[config.mk]
export PLATFORM = asap7
export DESIGN_NAME = cache_mem_arbiter
export DESIGN_NICKNAME = d
export VERILOG_FILES = /design/src/rtl/cache_mem_arbiter.sv
export SDC_FILE = /design/constraint.sdc
export NUM_CORES = 1
export LEC_CHECK = 0
export ABC_AREA = 1
export BUFFER_PORTS_ARGS = -buffer_cell BUFx2_ASAP7_75t_R
export CORE_MARGIN = 1
export CORE_UTILIZATION = 30
export CORNER = BC
export CTS_BUF_LIST = BUFx4_ASAP7_75t_R
export CTS_CLUSTER_SIZE = 28
export DETAILED_ROUTE_END_ITERATION = 12
export GPL_TIMING_DRIVEN = 0
export SLEW_MARGIN = 10
export SYNTH_ARGS = -nofsm -noshare
export SYNTH_HDL_FRONTEND = slang
export SYNTH_SLANG_ARGS = --single-unit
[constraint.sdc]
# times in ps, capacitances in fF
create_clock -name clk -period 180 [get_ports clk]
set_clock_uncertainty 5 [all_clocks]
set_input_delay 27 -clock clk [delete_from_list [all_inputs] [get_ports clk]]
set_output_delay 27 -clock clk [all_outputs]
set_load 5 [all_outputs]
[src/rtl/cache_mem_arbiter.sv]
// Shares one off-chip memory bus between the I-cache and D-cache block engines.
// One transfer at a time, alternating priority on ties, registered memory commands.
module cache_mem_arbiter #(
  parameter int ADDR_W = 28,
  parameter int DATA_W = 128
) (
  input  logic              clk,
  input  logic              rst_n,
  input  logic              I_mem_read,
  input  logic              I_mem_write,
  input  logic [ADDR_W-1:0] I_mem_addr,
  input  logic [DATA_W-1:0] I_mem_wdata,
  output logic [DATA_W-1:0] I_mem_rdata,
  output logic              I_mem_ready,
  input  logic              D_mem_read,
  input  logic              D_mem_write,
  input  logic [ADDR_W-1:0] D_mem_addr,
  input  logic [DATA_W-1:0] D_mem_wdata,
  output logic [DATA_W-1:0] D_mem_rdata,
  output logic              D_mem_ready,
  output logic              mem_read,
  output logic              mem_write,
  output logic [ADDR_W-1:0] mem_addr,
  output logic [DATA_W-1:0] mem_wdata,
  input  logic [DATA_W-1:0] mem_rdata,
  input  logic              mem_ready
);

  typedef enum logic [1:0] {
    IDLE   = 2'd0,
    BUSY_I = 2'd1,
    BUSY_D = 2'd2,
    RESP   = 2'd3
  } state_t;

  state_t              state_r, state_s;
  logic                last_grant_r, last_grant_s;
  logic                mem_read_s, mem_write_s;
  logic [ADDR_W-1:0]   mem_addr_s;
  logic [DATA_W-1:0]   mem_wdata_s;
  logic [DATA_W-1:0]   resp_r, resp_s;
  logic                i_ready_s, d_ready_s;
  logic                i_req_s, d_req_s, grant_d_s;

  // last_grant=0 means I went last, so D wins the tie
  assign i_req_s   = I_mem_read | I_mem_write;
  assign d_req_s   = D_mem_read | D_mem_write;
  assign grant_d_s = d_req_s & (~i_req_s | ~last_grant_r);

  assign I_mem_rdata = resp_r;
  assign D_mem_rdata = resp_r;

  // Next-state and next-output decode
  always_comb begin
    state_s      = state_r;
    last_grant_s = last_grant_r;
    mem_read_s   = mem_read;
    mem_write_s  = mem_write;
    mem_addr_s   = mem_addr;
    mem_wdata_s  = mem_wdata;
    resp_s       = resp_r;
    i_ready_s    = 1'b0;
    d_ready_s    = 1'b0;
    case (state_r)
      IDLE: begin
        if (grant_d_s) begin
          state_s      = BUSY_D;
          last_grant_s = 1'b1;
          mem_write_s  = D_mem_write;
          mem_read_s   = ~D_mem_write;
          mem_addr_s   = D_mem_addr;
          mem_wdata_s  = D_mem_wdata;
        end else if (i_req_s) begin
          state_s      = BUSY_I;
          last_grant_s = 1'b0;
          mem_write_s  = I_mem_write;
          mem_read_s   = ~I_mem_write;
          mem_addr_s   = I_mem_addr;
          mem_wdata_s  = I_mem_wdata;
        end else begin
          state_s = IDLE;
        end
      end
      BUSY_I, BUSY_D: begin
        if (mem_ready) begin
          if (mem_read) begin
            resp_s = mem_rdata;
          end else begin
            resp_s = resp_r;
          end
          mem_read_s  = 1'b0;
          mem_write_s = 1'b0;
          i_ready_s   = (state_r == BUSY_I);
          d_ready_s   = (state_r == BUSY_D);
          state_s     = RESP;
        end else begin
          state_s = state_r;
        end
      end
      RESP: begin
        state_s = IDLE;
      end
      default: begin
        state_s = IDLE;
      end
    endcase
  end

  // State and output registers
  always_ff @(posedge clk or negedge rst_n) begin
    if (!rst_n) begin
      state_r      <= IDLE;
      last_grant_r <= 1'b0;
      mem_read     <= 1'b0;
      mem_write    <= 1'b0;
      mem_addr     <= {ADDR_W{1'b0}};
      mem_wdata    <= {DATA_W{1'b0}};
      resp_r       <= {DATA_W{1'b0}};
      I_mem_ready  <= 1'b0;
      D_mem_ready  <= 1'b0;
    end else begin
      state_r      <= state_s;
      last_grant_r <= last_grant_s;
      mem_read     <= mem_read_s;
      mem_write    <= mem_write_s;
      mem_addr     <= mem_addr_s;
      mem_wdata    <= mem_wdata_s;
      resp_r       <= resp_s;
      I_mem_ready  <= i_ready_s;
      D_mem_ready  <= d_ready_s;
    end
  end

endmodule
[asap7_excerpts/config.mk]
# Some lines of asap7/config.mk
# A value set with ?= is a default, which the design's own settings replace.
export DONT_USE_CELLS          = *x1p*_ASAP7* *xp*_ASAP7*
export DONT_USE_CELLS          += SDF* ICG*
export PLACE_DENSITY ?= 0.60
export MIN_ROUTING_LAYER       ?= M2
export MIN_CLK_ROUTING_LAYER   ?= M4
export MAX_ROUTING_LAYER       ?= M7
[asap7_excerpts/tech.lef]
# Some lines of asap7/lef/asap7_tech_1x_201209.lef
LAYER M2
  TYPE ROUTING ;
  DIRECTION HORIZONTAL ;
  WIDTH 0.018 ;
  PITCH 0.045 0.036 ;
END M2
LAYER M3
  TYPE ROUTING ;
  DIRECTION VERTICAL ;
  PITCH 0.036 ;
  WIDTH 0.018 ;
END M3
LAYER M4
  TYPE ROUTING ;
  DIRECTION HORIZONTAL ;
  PITCH 0.048 ;
  WIDTH 0.024 ;
END M4
LAYER M5
  TYPE ROUTING ;
  DIRECTION VERTICAL ;
  PITCH 0.048 ;
  WIDTH 0.024 ;
END M5
LAYER M6
  TYPE ROUTING ;
  DIRECTION HORIZONTAL ;
  PITCH 0.064 ;
  WIDTH 0.032 ;
END M6
LAYER M7
  TYPE ROUTING ;
  DIRECTION VERTICAL ;
  PITCH 0.064 ;
  WIDTH 0.032 ;
  TYPE ROUTING ;
  DIRECTION VERTICAL ;
END M7
# Some lines of asap7/lef/asap7sc7p5t_28_R_1x_220121a.lef
SITE asap7sc7p5t
  CLASS CORE ;
  SIZE 0.054 BY 0.270 ;
END asap7sc7p5t
[asap7_excerpts/setRC.tcl]
# Some lines of asap7/setRC.tcl
# kohm/um and fF/um, for estimates until the routed wires are extracted.
set_layer_rc -layer M2 -resistance 4.62311E-02 -capacitance 1.84542E-01
set_layer_rc -layer M3 -resistance 3.63251E-02 -capacitance 1.53955E-01
set_layer_rc -layer M4 -resistance 2.03083E-02 -capacitance 1.89434E-01
set_layer_rc -layer M5 -resistance 1.93005E-02 -capacitance 1.71593E-01
set_layer_rc -layer M6 -resistance 1.18619E-02 -capacitance 1.76146E-01
set_layer_rc -layer M7 -resistance 1.25311E-02 -capacitance 1.47030E-01
set_wire_rc -signal -resistance 3.23151E-02 -capacitance 1.73323E-01
set_wire_rc -clock -resistance 5.13971E-02 -capacitance 1.44549E-01
[asap7_excerpts/cells.lib]
/* An excerpt, not the whole library; the values are those that the flow read. It holds, for a
   selection of cell families, the type with the most total area after synthesis of the first run.
   It also covers part of the worst setup path after layout of the first run. Delay tables are given
   for some arcs of that path, cut to the rows and columns near its slews and loads. Further tables
   are examples, with their first few index points only. Units and nominal conditions, the same in
   each file, are given once. Other cells, attributes and tables are omitted. */
/* asap7/lib/NLDM/asap7sc7p5t_AO_RVT_FF_nldm_211120.lib.gz */
library (asap7sc7p5t_AO_RVT_FF_nldm_211120) {
  delay_model : table_lookup;
  capacitive_load_unit (1,ff);
  leakage_power_unit : "1pW";
  time_unit : "1ps";
  voltage_unit : "1V";
  nom_temperature : 0;
  nom_voltage : 0.77;
  operating_conditions (PVT_0P77V_0C) {
    process : 1;
    temperature : 0;
    voltage : 0.77;
  }
  power_lut_template (power_template_7x7_x1) {
    variable_1 : input_transition_time;
    variable_2 : total_output_net_capacitance;
  }
  cell (AOI21x1_ASAP7_75t_R) {
    area : 0.11664;
    leakage_power () {
      value : 80.7926;
    }
    pin (Y) {
      direction : output;
      function : "(!A1 * !B) + (!A2 * !B)";
      internal_power () {
        related_pin : "B";
        when : "(!A1 * !A2)";
        rise_power (power_template_7x7_x1) {
          index_1 ("5, 10");
          index_2 ("0.36, 0.72, 1.44");
          values ( \
            "0.3248, 0.329582, 0.334552", \
            "0.319334, 0.321987, 0.326667" \
          );
        }
      }
    }
    pin (A1) {
      direction : input;
      capacitance : 1.23979;
      rise_capacitance : 1.22328;
      fall_capacitance : 1.23979;
    }
    pin (A2) {
      direction : input;
      capacitance : 1.08977;
      rise_capacitance : 1.08884;
      fall_capacitance : 1.08977;
    }
    pin (B) {
      direction : input;
      capacitance : 1.24162;
      rise_capacitance : 1.24162;
      fall_capacitance : 1.23913;
    }
  }
}
/* asap7/lib/NLDM/asap7sc7p5t_INVBUF_RVT_FF_nldm_220122.lib.gz */
library (asap7sc7p5t_INVBUF_RVT_FF_nldm_211120) {
  lu_table_template (delay_template_7x7_x1) {
    variable_1 : input_net_transition;
    variable_2 : total_output_net_capacitance;
  }
  cell (BUFx3_ASAP7_75t_R) {
    area : 0.08748;
    pin (Y) {
      direction : output;
      function : "A";
      timing () {
        related_pin : "A";
        timing_sense : positive_unate;
        timing_type : combinational;
        cell_rise (delay_template_7x7_x1) {
          index_1 ("20, 40, 80");
          index_2 ("1.44, 2.88, 5.76");
          values ( \
            "15.8255, 17.495, 20.3944", \
            "19.397, 21.1285, 24.0605", \
            "24.01, 25.8579, 28.8689" \
          );
        }
      }
    }
    pin (A) {
      direction : input;
      capacitance : 0.693513;
      rise_capacitance : 0.693366;
      fall_capacitance : 0.693513;
    }
  }
  cell (BUFx6f_ASAP7_75t_R) {
    area : 0.1458;
    pin (Y) {
      direction : output;
      function : "A";
      timing () {
        related_pin : "A";
        timing_sense : positive_unate;
        timing_type : combinational;
        cell_rise (delay_template_7x7_x1) {
          index_1 ("5, 10");
          index_2 ("2.88, 5.76");
          values ( \
            "11.1796, 12.8783", \
            "12.7552, 14.4453" \
          );
        }
      }
    }
    pin (A) {
      direction : input;
      capacitance : 1.33316;
      rise_capacitance : 1.33316;
      fall_capacitance : 1.32962;
    }
  }
  cell (INVx1_ASAP7_75t_R) {
    area : 0.04374;
    leakage_power () {
      value : 32.6162;
    }
    pin (Y) {
      direction : output;
      function : "!A";
    }
    pin (A) {
      direction : input;
      capacitance : 0.683716;
      rise_capacitance : 0.683678;
      fall_capacitance : 0.683716;
    }
  }
  cell (INVx2_ASAP7_75t_R) {
    area : 0.05832;
    pin (Y) {
      direction : output;
      function : "!A";
      timing () {
        related_pin : "A";
        timing_sense : negative_unate;
        timing_type : combinational;
        cell_rise (delay_template_7x7_x1) {
          index_1 ("20, 40, 80");
          index_2 ("2.88, 5.76");
          values ( \
            "11.2629, 15.8389", \
            "14.9511, 21.1601", \
            "20.1642, 28.4331" \
          );
        }
      }
    }
    pin (A) {
      direction : input;
      capacitance : 1.32045;
      rise_capacitance : 1.31949;
      fall_capacitance : 1.32045;
    }
  }
}
/* asap7/lib/NLDM/asap7sc7p5t_SIMPLE_RVT_FF_nldm_211120.lib.gz */
library (asap7sc7p5t_SIMPLE_RVT_FF_nldm_250407) {
  cell (NAND2x1_ASAP7_75t_R) {
    area : 0.08748;
    cell_leakage_power : 73.0228;
    leakage_power () {
      value : 73.0228;
    }
    pin (Y) {
      direction : output;
      function : "(!A) + (!B)";
    }
    pin (A) {
      direction : input;
      capacitance : 1.07898;
      rise_capacitance : 1.07898;
      fall_capacitance : 1.04531;
    }
    pin (B) {
      direction : input;
      capacitance : 1.08055;
      rise_capacitance : 1.07894;
      fall_capacitance : 1.08055;
    }
  }
  cell (NOR2x1_ASAP7_75t_R) {
    area : 0.08748;
    cell_leakage_power : 45.8729;
    leakage_power () {
      value : 45.8729;
    }
    pin (Y) {
      direction : output;
      function : "(!A * !B)";
    }
    pin (A) {
      direction : input;
      capacitance : 1.08944;
      rise_capacitance : 1.05275;
      fall_capacitance : 1.08944;
    }
    pin (B) {
      direction : input;
      capacitance : 1.10419;
      rise_capacitance : 1.10419;
      fall_capacitance : 1.10223;
    }
  }
}
/* asap7/lib/NLDM/asap7sc7p5t_SEQ_RVT_FF_nldm_220123.lib */
library (asap7sc7p5t_SEQ_RVT_FF_nldm_220123) {
  lu_table_template (delay_template_7x7) {
    variable_1 : input_net_transition;
    variable_2 : total_output_net_capacitance;
  }
  power_lut_template (passive_power_template_7x1) {
    variable_1 : input_transition_time;
  }
  cell (DFFASRHQNx1_ASAP7_75t_R) {
    area : 0.37908;
    leakage_power () {
      value : 190.671;
    }
    pin (QN) {
      direction : output;
      function : "IQN";
      timing () {
        related_pin : "CLK";
        timing_sense : non_unate;
        timing_type : rising_edge;
        cell_fall (delay_template_7x7) {
          index_1 ("10, 20");
          index_2 ("2.88, 5.76, 11.52");
          values ( \
            "48.2945, 57.9249, 73.4601", \
            "51.0991, 60.73, 76.2625" \
          );
        }
      }
    }
    pin (CLK) {
      direction : input;
      capacitance : 0.503152;
      rise_capacitance : 0.503152;
      fall_capacitance : 0.502958;
      internal_power () {
        when : "(!D * !RESETN * !SETN * !QN)";
        rise_power (passive_power_template_7x1) {
          index_1 ("5, 10");
          values ( \
            "0.3345, 0.32966" \
          );
        }
      }
    }
    pin (D) {
      direction : input;
      capacitance : 0.623429;
      rise_capacitance : 0.623429;
      fall_capacitance : 0.620511;
    }
    pin (RESETN) {
      direction : input;
      capacitance : 0.802909;
      rise_capacitance : 0.802909;
      fall_capacitance : 0.800303;
    }
    pin (SETN) {
      direction : input;
      capacitance : 1.16446;
      rise_capacitance : 1.16211;
      fall_capacitance : 1.16446;
    }
    ff (IQN,IQNN) {
      clear : "!SETN";
      clocked_on : "CLK";
      next_state : "!D";
      preset : "!RESETN";
    }
  }
}
The excerpt's cells in the synthesized netlist of the first run
Cells by type
  DFFASRHQNx1: count 291, total area 110.312 um^2
  AOI21x1: count 253, total area 29.510 um^2
  NAND2x1: count 293, total area 25.632 um^2
  NOR2x1: count 253, total area 22.132 um^2
  INVx1: count 451, total area 19.727 um^2
  BUFx3: count 32, total area 2.799 um^2
  BUFx6f: count 12, total area 1.750 um^2
  INVx2: count 1, total area 0.058 um^2
  other types (11): count 436, total area 39.862 um^2
  all cells: count 2022, total area 251.782 um^2

Worst setup path after layout of the first run, arc by arc
With extracted wires. A load is pins plus wire; the timer also models wire resistance, so a delay can differ from the table's value at that load.
Start of the path
  kind: register -> output
  clock arrival at the launching flip-flop: 80.6 ps
Arc by arc
  DFFASRHQNx1: timing arc CLK -> QN, edge in and out rise -> fall, wire delay to the input 0.0 ps, slew at the input 15.4 ps, fanout 2, load 4.00 fF, arc delay 53.1 ps
  INVx2: timing arc A -> Y, edge in and out fall -> rise, wire delay to the input 1.1 ps, slew at the input 34.3 ps, fanout 2, load 3.76 fF, arc delay 15.5 ps
  BUFx3: timing arc A -> Y, edge in and out rise -> rise, wire delay to the input 0.5 ps, slew at the input 20.0 ps, fanout 1, load 1.64 fF, arc delay 16.0 ps
  BUFx6f: timing arc A -> Y, edge in and out rise -> rise, wire delay to the input 0.2 ps, slew at the input 7.1 ps, fanout 1, load 5.33 fF, arc delay 12.9 ps
End of the path
  arrival: 180.6 ps
  data required time: 148.0 ps
  path slack: -32.6 ps

==> results by group, run 1 <==
Floorplan
  • Die area: 959.1 sq um
  • Die X: 30.97 um
  • Num ports: 863
  • Initial Util: 0.3011
  • Die height: 30.97 um
  • Core area: 836.2 sq um
  • # rows: 107

Global route
  • Vias in the first global route: 26410
  • Pin count of the biggest net entering global routing: 109
  • GRT Total Usage: 0.1269
  • First-pass GRT wire length: 15160 um
  • GRT overflow: 0

Synth
  • Yosys top cell area share: 0.4381
  • Most frequent cell after synthesis: INVx1
  • Post-synthesis sequential area ratio: 0.4381
  • Mapped cell area: 251.8 sq um
  • Async S/R FF share, synth: 1.000
  • Mapped Avg Cell Area: 0.1245 sq um
  • Seq cells post-synth: 291
  • Synth area leaders: DFFASRHQNx1 44%, AOI21x1 12%, NAND2x1 10%
  • Ys Warns: 1
  • Post-synthesis cell count: 2022
  • Synth Flop Type: DFFASRHQNx1
  • Yosys top cell by area: DFFASRHQNx1
  • Most frequent cells after synthesis: 451 x INVx1, 293 x NAND2x1, 291 x DFFASRHQNx1
  • Netlist cell types: 19

CTS
  • Clock insertion delay at the later pin of the skew report: 76 ps
  • CTS tree: built
  • Root Buffer: BUFx4
  • CTS Buffer Depth: 3
  • Clock Sinks: 291
  • CTS buffer count: 53
  • H-tree depth: 2
  • Clock transition at path regs: 15 ps

Drt
  • Post-route ant nets: 0
  • DRT Wirelength: 13200 um
  • Drt drc: 0
  • M4 WL: 1786 um
  • Avg Vias per Cell: 6.049
  • Pre-Repair DR Iteration Count: 4
  • Initial drt markers: 425
  • Total number of vias: 33750
  • Routed length on M2: 3727 um
  • WL M3: 6823 um
  • Routed wire length per instance: 2.365 um

Cells and area
  • Non-filler cells, final: 5579
  • Reg area: 110.3 sq um
  • Area of the multi-input gates: 112.2 sq um
  • Antenna Cells: 0
  • Syn-to-layout area delta: 116.0%
  • Share of post-route cells with drive strength above 1: 0.6782
  • Post-Route Utilization: 0.6504
  • Final Instance Area: 543.8 sq um
  • Fill cells: 3034
  • Final #Nets: 5726

Worst setup path
  • Worst setup startpoint: D_mem_rdata[15]
  • Worst EP required: 148 ps
  • CP Capture Type: primary output
  • Arrival time worst endpoint: 181 ps
  • Crit path largest cell delay: 53 ps
  • Slowest cell on the critical path: DFFASRHQNx1
  • Crit-path max FO: 2
  • Startpoint Class: flop
  • Critical Setup Path Class: flop to primary output
  • CP cell instances: INVx2 -> BUFx3 -> BUFx6f
  • Worst r2r src: state_r[1]

Placement
  • Placed Cells: 3445
  • Port Buffers: 862
  • Hpwl dp: 7096 um
  • Routability Congestion: 0.5910
  • Cell Area, Placed: 336.9 sq um

STA
  • Crit share post-route: 1.181
  • Setup Viol. Count Final: 671
  • Max Freq: 4703 MHz
  • Worst setup margin: -32.63 ps
  • Final Hold Vio Count: 14
  • RSZ-0062 raised after global routing: true
  • Max Transition Viols Final: 0
  • Max-slew headroom: 0.1664
  • Hold slack: -13.45 ps
  • Worst Tran Pin Value: 266.7 ps
  • Minimum clock period: 212.6 ps

Hold path
  • Hold Crit Class: primary input to flop
  • Beginning of the worst hold path: D_mem_wdata[115]

Power
  • Leakage: 344.6 nW
  • Maximum VDD drop: 12.96 mV
  • Pwr Density: 47250 mW/mm^2

Run
  • # Max-Cap Violations: 0

Outcome
  • Failing checks: hold timing, setup timing
  • Outcome: finished with violations
routing by layer:
layer | track usage | share of wire | vias up
M2 | 0.2482 | 0.28 | 17590
M4 | 0.06132 | 0.14 | 715
M7 | 0 | 0.00045 | -
M3 | 0.2704 | 0.52 | 3326
M1 | - | - | 12110
M6 | 0 | 0.000076 | 2
M5 | 0.03942 | 0.064 | 8
registers in the layout, summed over array words and instances, names as in the netlist:
| register | cells |
|---|---|
| I_mem_ready | 1 |
| mem_wdata | 128 |
| mem_write | 1 |
| last_grant_r | 1 |
| D_mem_ready | 1 |
| D_mem_rdata | 128 |
| state_r | 2 |
| mem_addr | 28 |
| mem_read | 1 |
through the flow:
step,setup TNS (ps),worst slack (ps),power [mW]
finish,-10931,-32.63,25.69
CTS,-9989,-26.84,24.28
floorplan,-234.8,-1.696,13.76
global route,-16238,-38.47,26.26
detailed placement,-6682,-37.80,16.85
global placement,-75243,-271.4,16.88
layout make-up:
type                    count  area share
repair buffers           2914      0.4454
clock buffers              73     0.01370
flip-flops and latches    291      0.2028
clock inverters            14    0.001582
well taps                 268     0.01437
inverters                 453     0.03794
tie cells                 291     0.02341
plain buffers             240     0.05440
multi-input cells        1035      0.2064
cells in the final DEF, fill, tap and decap left out:
master and instances:
BUFx2 2170, BUFx3 676, INVx1 401, DFFASRHQNx1 291, TIEHIx1 291, AOI21x1 253
NAND2x1 226, BUFx6f 213, NOR2x1 144, OA21x2 129, NOR2x2 111, BUFx12f 78
BUFx4 76, OAI21x1 68, NAND2x2 67, INVx2 63, AND3x1 32, BUFx4f 9
AO21x1 3, BUFx16f 3, OR2x2 1, INVx6 1, XOR2x2 1, INVx3 1
INVx4 1, BUFx8 1, BUFx24 1
final timing paths:
| kind | endpoint | slack [ps] | depth (start not counted) |
|---|---|---|---|
| max | I_mem_rdata[15] | -33 | 3 |
| min | mem_wdata[115] | -13 | 5 |
| max reg2reg | D_mem_rdata[3] | -31 | 9 |
| min reg2reg | mem_wdata[10] | 43 | 3 |
| max in group asynchronous | mem_addr[9] | -30 | 9 |
| min in group asynchronous | D_mem_rdata[94] | 22 | 7 |
report_power, final:
part	total, mW	internal, mW	switching, mW
logic	18.8	9.22	9.56
registers	4.93	4.31	0.615
clock network	1.99	0.982	1.01
total	25.7	14.5	11.2
critical path, delay by kind of cell (launching register included):
kind | cells | cell delay (ps)
flip-flops | 1 | 53
buffers and inverters | 3 | 44
logic make-up (layout without fill, tap and decap cells):
kind of cell | Yosys count | in the layout | share of synthesized area
buffers and inverters | 695 | 3694 | 0.1567
and+or+nand+nor | 581 | 581 | 0.2023
AOI/OAI and AO/OA | 453 | 453 | 0.2020
DFF | 291 | 291 | 0.4381
other | 1 | 291 | 0.0001737
xor gates and xnor gates | 1 | 1 | 0.0006370
repair_timing:
action | CTS | global route
endpoints found under the setup margin | 705 | 733
pin swaps | 27 | 12
gates cloned | 36 | 4
hold buffers | 768 | 931
gates resized for setup | 1336 | 62
setup buffers | 266 | 47
hold endpoints to repair | 402 | 286
Power figures use the tool's default switching activity.
==> run 2: changes to the inputs <==
CORE_AREA = 1 1 28.3 28.5   (was unset)
CORE_MARGIN = unset   (was 1)
CORE_UTILIZATION = unset   (was 30)
DIE_AREA = 0 0 29.3 29.5   (was unset)
SKIP_CTS_REPAIR_TIMING = 1   (was unset)
==> run 2 against run 1 <==
The flow still finishes with violations (hold timing, setup timing). Power down 19%. Setup slack improved by 9.1 ps. Clock power decreased by 4%. Final cell count shrank 22%. Combinational power decreased by 24%. Count of clock-buffer cells in the layout unchanged. Wire length down 29%. Die area fell by 9.9%.
==> results by group, run 2 (synthesis gave the netlist of run 1 again) <==
Outcome
  • Outcome: finished with violations
  • Failing checks: hold timing, setup timing

Power
  • Maximum VDD drop: 33.69 mV (+160%)
  • Pwr Density: 49560 mW/mm^2 (+4.9%)
  • Leakage: 237.0 nW (-31%)

Placement
  • Port Buffers: 862 (unchanged)
  • Hpwl dp: 7139 um (+0.60%)
  • Cell Area, Placed: 336.4 sq um (-0.16%)
  • Routability Congestion: 0.5913 (about the same)

STA
  • Minimum clock period: 203.5 ps (-9.108 ps)
  • Worst setup margin: -23.52 ps (+9.108 ps)
  • Hold slack: -52.47 ps (-39.02 ps)
  • Worst Tran Pin Value: 271.4 ps (+4.671 ps)
  • Max Transition Viols Final: 0 (unchanged)
  • Max Freq: 4914 MHz (+4.5%)
  • Setup Viol. Count Final: 675 (+0.60%)
  • Final Hold Vio Count: 351 (+337)
  • Crit share post-route: 1.131 (-0.05060)
  • Max-slew headroom: 0.1518 (-0.01460)
  • RSZ-0062 raised after global routing: true

Worst setup path
  • Most Frequent Cell on Critical Path: BUFx12f
  • Critical Setup Path Class: flop to flop
  • Crit path largest cell delay: 44 ps (-9 ps)
  • Slowest cell on the critical path: DFFASRHQNx1
  • Arrival time worst endpoint: 259 ps (+79 ps)
  • Startpoint Class: flop
  • CP cell instances: BUFx3 -> XOR2x2 -> NAND2x2 -> BUFx12f -> BUFx12f -> NAND2x1 -> OA21x2
  • CP delay by family, top: buffers and inverters
  • Buf/Inv on CP: 3 (unchanged)
  • Crit-path max FO: 12 (+10)
  • Worst EP required: 236 ps (+88 ps)
  • CP Capture Type: flop

CTS
  • CTS Buffer Depth: 3 (unchanged)
  • Root Buffer: BUFx4
  • Clock Sinks: 291 (unchanged)
  • Clock transition at path regs: 13 ps (-2 ps)
  • CTS tree: built
  • Clock insertion delay at the later pin of the skew report: 75 ps (about the same)
  • H-tree depth: 2 (unchanged)
  • CTS buffer count: 53 (unchanged)

Global route
  • GRT overflow: 0 (unchanged)
  • First-pass GRT wire length: 12470 um (-18%)
  • GRT Total Usage: 0.1165 (-0.01033)
  • Vias in the first global route: 20810 (-21%)
  • Pin count of the biggest net entering global routing: 101 (-7.3%)

Run
  • # Max-Cap Violations: 0 (unchanged)

Drt
  • Routed wire length per instance: 2.155 um (-8.9%)
  • Pre-Repair DR Iteration Count: 4 (unchanged)
  • Drt drc: 0 (unchanged)
  • Total number of vias: 25750 (-24%)
  • Post-route ant nets: 0 (unchanged)
  • Avg Vias per Cell: 5.881 (-2.8%)
  • DRT Wirelength: 9434 um (-29%)
  • Initial drt markers: 267 (-37%)

Cells and area
  • Post-Route Utilization: 0.5681 (-0.08229)
  • Share of post-route cells with drive strength above 1: 0.5372 (-0.1410)
  • Antenna Cells: 0 (unchanged)
  • Highest-count cells in the layout ignoring fill and taps: 1621 x BUFx2, 441 x INVx1, 291 x DFFASRHQNx1, 291 x TIEHIx1, 291 x NAND2x1
  • Final Instance Area: 422.4 sq um (-22%)
  • Reg area: 110.3 sq um (unchanged)
  • Fill cells: 3832 (+26%)
  • Leading cell type in the layout, fill and taps excluded: BUFx2
  • Syn-to-layout area delta: 67.78%
  • Final #Nets: 4541 (-21%)
  • Area of the multi-input gates: 102.9 sq um (-8.3%)

Floorplan
  • Die height: 29.50 um (-4.7%)
  • Core area: 743.7 sq um (-11%)
  • Die area: 864.4 sq um (-9.9%)
  • Num ports: 863 (unchanged)
  • Die X: 29.30 um (-5.4%)
  • Initial Util: 0.3386 (+0.03747)
  • # rows: 101 (-5.6%)

Hold path
  • Hold Crit Class: primary input to async pin
## run 2: metrics by stage
step	setup slack, ps	setup TNS [ps]	power (mW)	hold WS, ps	cells
2_1_floorplan	-1.696	-234.8	13.76	5.097	2312
3_3_place_gp	-262.3	-73158	16.81	38.47	3427
3_5_place_dp	-32.83	-6028	16.82	29.85	3430
4_1_cts	-37.90	-13421	18.74	-53.70	3516
5_1_grt	-30.58	-14520	21.59	-59.30	4378
6_report	-23.52	-8170	20.94	-52.47	4378
## run 2: cell type report
class / count / area share
sequential: 291 / 0.2611
tap: 253 / 0.01746
buffer: 239 / 0.05995
tie: 291 / 0.03013
clock buffer: 73 / 0.01764
inverter: 453 / 0.04742
clock inverter: 13 / 0.001829
timing repair buffer: 1730 / 0.3208
multi-input combinational: 1035 / 0.2436
## run 2: where the power goes
group / leakage, nW / switching [mW] / internal, mW
sequential: 35.6 / 0.523 / 4.32
clock: 6.00 / 0.938 / 0.977
combinational: 195 / 8.04 / 6.14
## run 2: routing by layer
layer / routed length, um / up-vias / global-route usage
M2: 3088 / 13500 / 0.2368
M1: - / 9737 / -
M5: 551 / 6 / 0.05094
M3: 4411 / 2035 / 0.2149
M4: 1382 / 473 / 0.07688
M6: 0 / 0 / 0
M7: 0 / - / 0
## run 2: worst register-to-register path: stages, from the launching register on
cell	delay, ps
DFFASRHQNx1	44
BUFx3	18
XOR2x2	27
NAND2x2	13
BUFx12f	22
BUFx12f	34
NAND2x1	9
OA21x2	17
## run 2: path summary, 6_finish.rpt
kind / depth (start not counted) / slack, ps / to / start
max: 7 / -24 / D_mem_rdata[79] / state_r[0]
min: 1 / -52 / D_mem_rdata[86] / rst_n
max reg2reg: 7 / -24 / D_mem_rdata[79] / state_r[0]
min reg2reg: 3 / 43 / mem_wdata[3] / mem_wdata[3]
max in group asynchronous: 3 / 28 / mem_wdata[31] / rst_n
min in group clk: 5 / -31 / mem_wdata[40] / I_mem_wdata[40]
==> run 3: changes to the inputs <==
CORE_AREA = 1 1 28.6 28.8   (was 1 1 28.3 28.5)
DIE_AREA = 0 0 29.6 29.8   (was 0 0 29.3 29.5)
==> run 3 against run 2 <==
The run still ends with hold timing, setup timing unresolved. Power increased by 3.6%. Combinational power increased by 5%. Flip-flop and latch count unchanged. Register-to-register slack got worse by 13 ps. Via count decreased by 0.69%. Die area increased by 2.1%. Sequential power about the same. Utilization increased by 0.14 points. Wire length increased by 1.6%. Setup slack got worse by 13 ps. Count of clock-buffer cells in the layout decreased by 3. Critical path type unchanged. Critical endpoint is now D_mem_rdata[84]. Largest power group unchanged.
==> results by group, run 3 (synthesis gave the netlist of run 1 again) <==
Outcome
  • Outcome: finished with violations
  • Failing checks: hold timing, setup timing

Global route
  • GR Layer Usage M2: 0.2282 (-0.008681)
  • First-pass GRT wire length: 12310 um (-1.3%)
  • M3 Use GR: 0.2055 (-0.009348)
  • M4 GRT Util: 0.08271 (+0.005835)
  • Busiest grt layer: M2
  • GRT Total Usage: 0.1149 (-0.001601)
  • GRT overflow: 0 (unchanged)
  • Pin count of the biggest net entering global routing: 93 (-7.9%)
  • Vias in the first global route: 20080 (-3.5%)

Floorplan
  • Num ports: 863 (unchanged)
  • Core area: 758.5 sq um (+2.0%)
  • Die X: 29.60 um (+1.0%)
  • # rows: 102 (+0.99%)
  • Initial Util: 0.3320 (-0.006606)
  • Die height: 29.80 um (+1.0%)
  • Die area: 882.1 sq um (+2.1%)

Power
  • Pwr Density: 50220 mW/mm^2 (+1.3%)
  • Leakage: 250.1 nW (+5.5%)
  • Maximum VDD drop: 21.40 mV (-36%)

Drt
  • Pre-Repair DR Iteration Count: 4 (unchanged)
  • Drt drc: 0 (unchanged)
  • Initial drt markers: 301 (+13%)
  • Total number of vias: 25570 (-0.69%)
  • Avg Vias per Cell: 5.863 (-0.30%)
  • DRT Wirelength: 9581 um (+1.6%)
  • Routed wire length per instance: 2.197 um (+2.0%)
  • Post-route ant nets: 0 (unchanged)

Worst setup path
  • Worst EP required: 235 ps (about the same)
  • Crit-path max FO: 11 (-1)
  • Startpoint Class: flop
  • Critical Setup Path Class: flop to flop
  • CP Capture Type: flop
  • Arrival time worst endpoint: 271 ps (+12 ps)

Placement
  • Routability Congestion: 0.6040 (+2.1%)
  • Port Buffers: 862 (unchanged)
  • Hpwl dp: 7080 um (-0.81%)
  • Placed Cells: 3433 (+0.087%)

STA
  • Final Hold Vio Count: 286 (-19%)
  • RSZ-0062 raised after global routing: true
  • Worst Tran Pin Value: 260.7 ps (-10.72 ps)
  • Hold slack: -31.64 ps (+20.83 ps)
  • Max Transition Viols Final: 0 (unchanged)
  • Max Freq: 4626 MHz (-5.9%)
  • Worst setup margin: -36.17 ps (-12.65 ps)
  • Setup Viol. Count Final: 700 (+3.7%)
  • Max-slew headroom: 0.1853 (+0.03350)
  • Minimum clock period: 216.2 ps (+12.65 ps)
  • Crit share post-route: 1.201 (+0.07030)

Cells and area
  • Non-filler cells, final: 4361 (-0.39%)
  • Highest-count cells in the layout ignoring fill and taps: 1533 x BUFx2, 432 x INVx1, 291 x DFFASRHQNx1, 291 x TIEHIx1, 284 x NAND2x1
  • Syn-to-layout area delta: 71.53%
  • Fill cells: 4054 (+5.8%)
  • Post-Route Utilization: 0.5694 (+0.001373)
  • Final #Nets: 4521 (-0.44%)
  • Antenna Cells: 0 (unchanged)
  • Share of post-route cells with drive strength above 1: 0.5588 (+0.02162)
  • Leading cell type in the layout, fill and taps excluded: BUFx2

Run
  • # Max-Cap Violations: 0 (unchanged)

CTS
  • Clock Sinks: 291 (unchanged)
  • CTS Buffer Depth: 3 (unchanged)
  • CTS buffer count: 53 (unchanged)
  • Root Buffer: BUFx4
  • H-tree depth: 2 (unchanged)
  • Clock transition at path regs: 15 ps (+2 ps)
  • Clock insertion delay at the later pin of the skew report: 76 ps (about the same)
  • CTS tree: built

Hold path
  • Hold Crit Class: primary input to flop
-- run 3: cell types whose count changed in the layout (fill, tap and decap cells not counted), moves of 9 or more --
cell / delta
BUFx12f: +10
NOR2x2: +82
BUFx6f: +47
NOR2x1: -82
BUFx2: -88
INVx1: -9
BUFx3: +15
INVx2: +13
-- run 3: final timing paths --
kind / start / end / slack, ps / depth (start not counted)
min in group asynchronous: rst_n / mem_wdata[92] / 19 / 6
max reg2reg: state_r[1] / D_mem_rdata[84] / -36 / 7
max: state_r[1] / D_mem_rdata[84] / -36 / 7
max in group asynchronous: rst_n / mem_wdata[21] / -13 / 8
min: I_mem_wdata[39] / mem_wdata[39] / -32 / 5
min reg2reg: mem_wdata[62] / mem_wdata[62] / 43 / 3
-- run 3: layout make-up --
class | instances | area, sq um | share of cell area
plain buffers | 241 | 26.93 | 0.06235
clock buffers | 70 | 7.144 | 0.01654
clock inverters | 16 | 0.9331 | 0.002161
inverters | 453 | 20.21 | 0.04679
multi-input cells | 1035 | 108.1 | 0.2503
flip-flops and latches | 291 | 110.3 | 0.2554
well taps | 256 | 7.465 | 0.01728
tie cells | 291 | 12.73 | 0.02947
repair buffers | 1708 | 138.1 | 0.3197
-- run 3: through the flow --
stage	power (mW)	area (sq um)	setup TNS, ps	setup slack (ps)	hold WS (ps)
4_1_cts	18.75	344.6	-13127	-34.12	-53.92
3_3_place_gp	16.87	335.4	-74229	-272.1	38.40
3_5_place_dp	16.84	336.5	-5568	-28.17	29.81
5_1_grt	22.37	431.9	-16250	-38.45	-37.78
6_report	21.69	431.9	-10251	-36.17	-31.64
2_1_floorplan	13.76	265.1	-234.8	-1.696	5.097
-- run 3: layer usage --
| metal | routed length [um] | share of wire |
|---|---|---|
| M5 | 686 | 0.072 |
| M2 | 3071 | 0.32 |
| M4 | 1480 | 0.15 |
| M3 | 4337 | 0.45 |
| M6 | 5 | 0.00052 |
| M7 | 0 | 0 |
-- run 3: report_power, final --
part | switching, mW | internal (mW) | total [mW] | leakage (nW)
sequential | 0.540 | 4.32 | 4.86 | 35.6
clock | 0.968 | 0.942 | 1.91 | 5.85
combinational | 8.31 | 6.61 | 14.9 | 209
total | 9.82 | 11.9 | 21.7 | 250
-- run 3: critical path: stages, from the launching register on --
cell	delay, ps
DFFASRHQNx1	51
BUFx3	19
XOR2x2	27
NAND2x2	13
BUFx12f	19
BUFx12f	21
NAND2x1	11
OA21x2	17
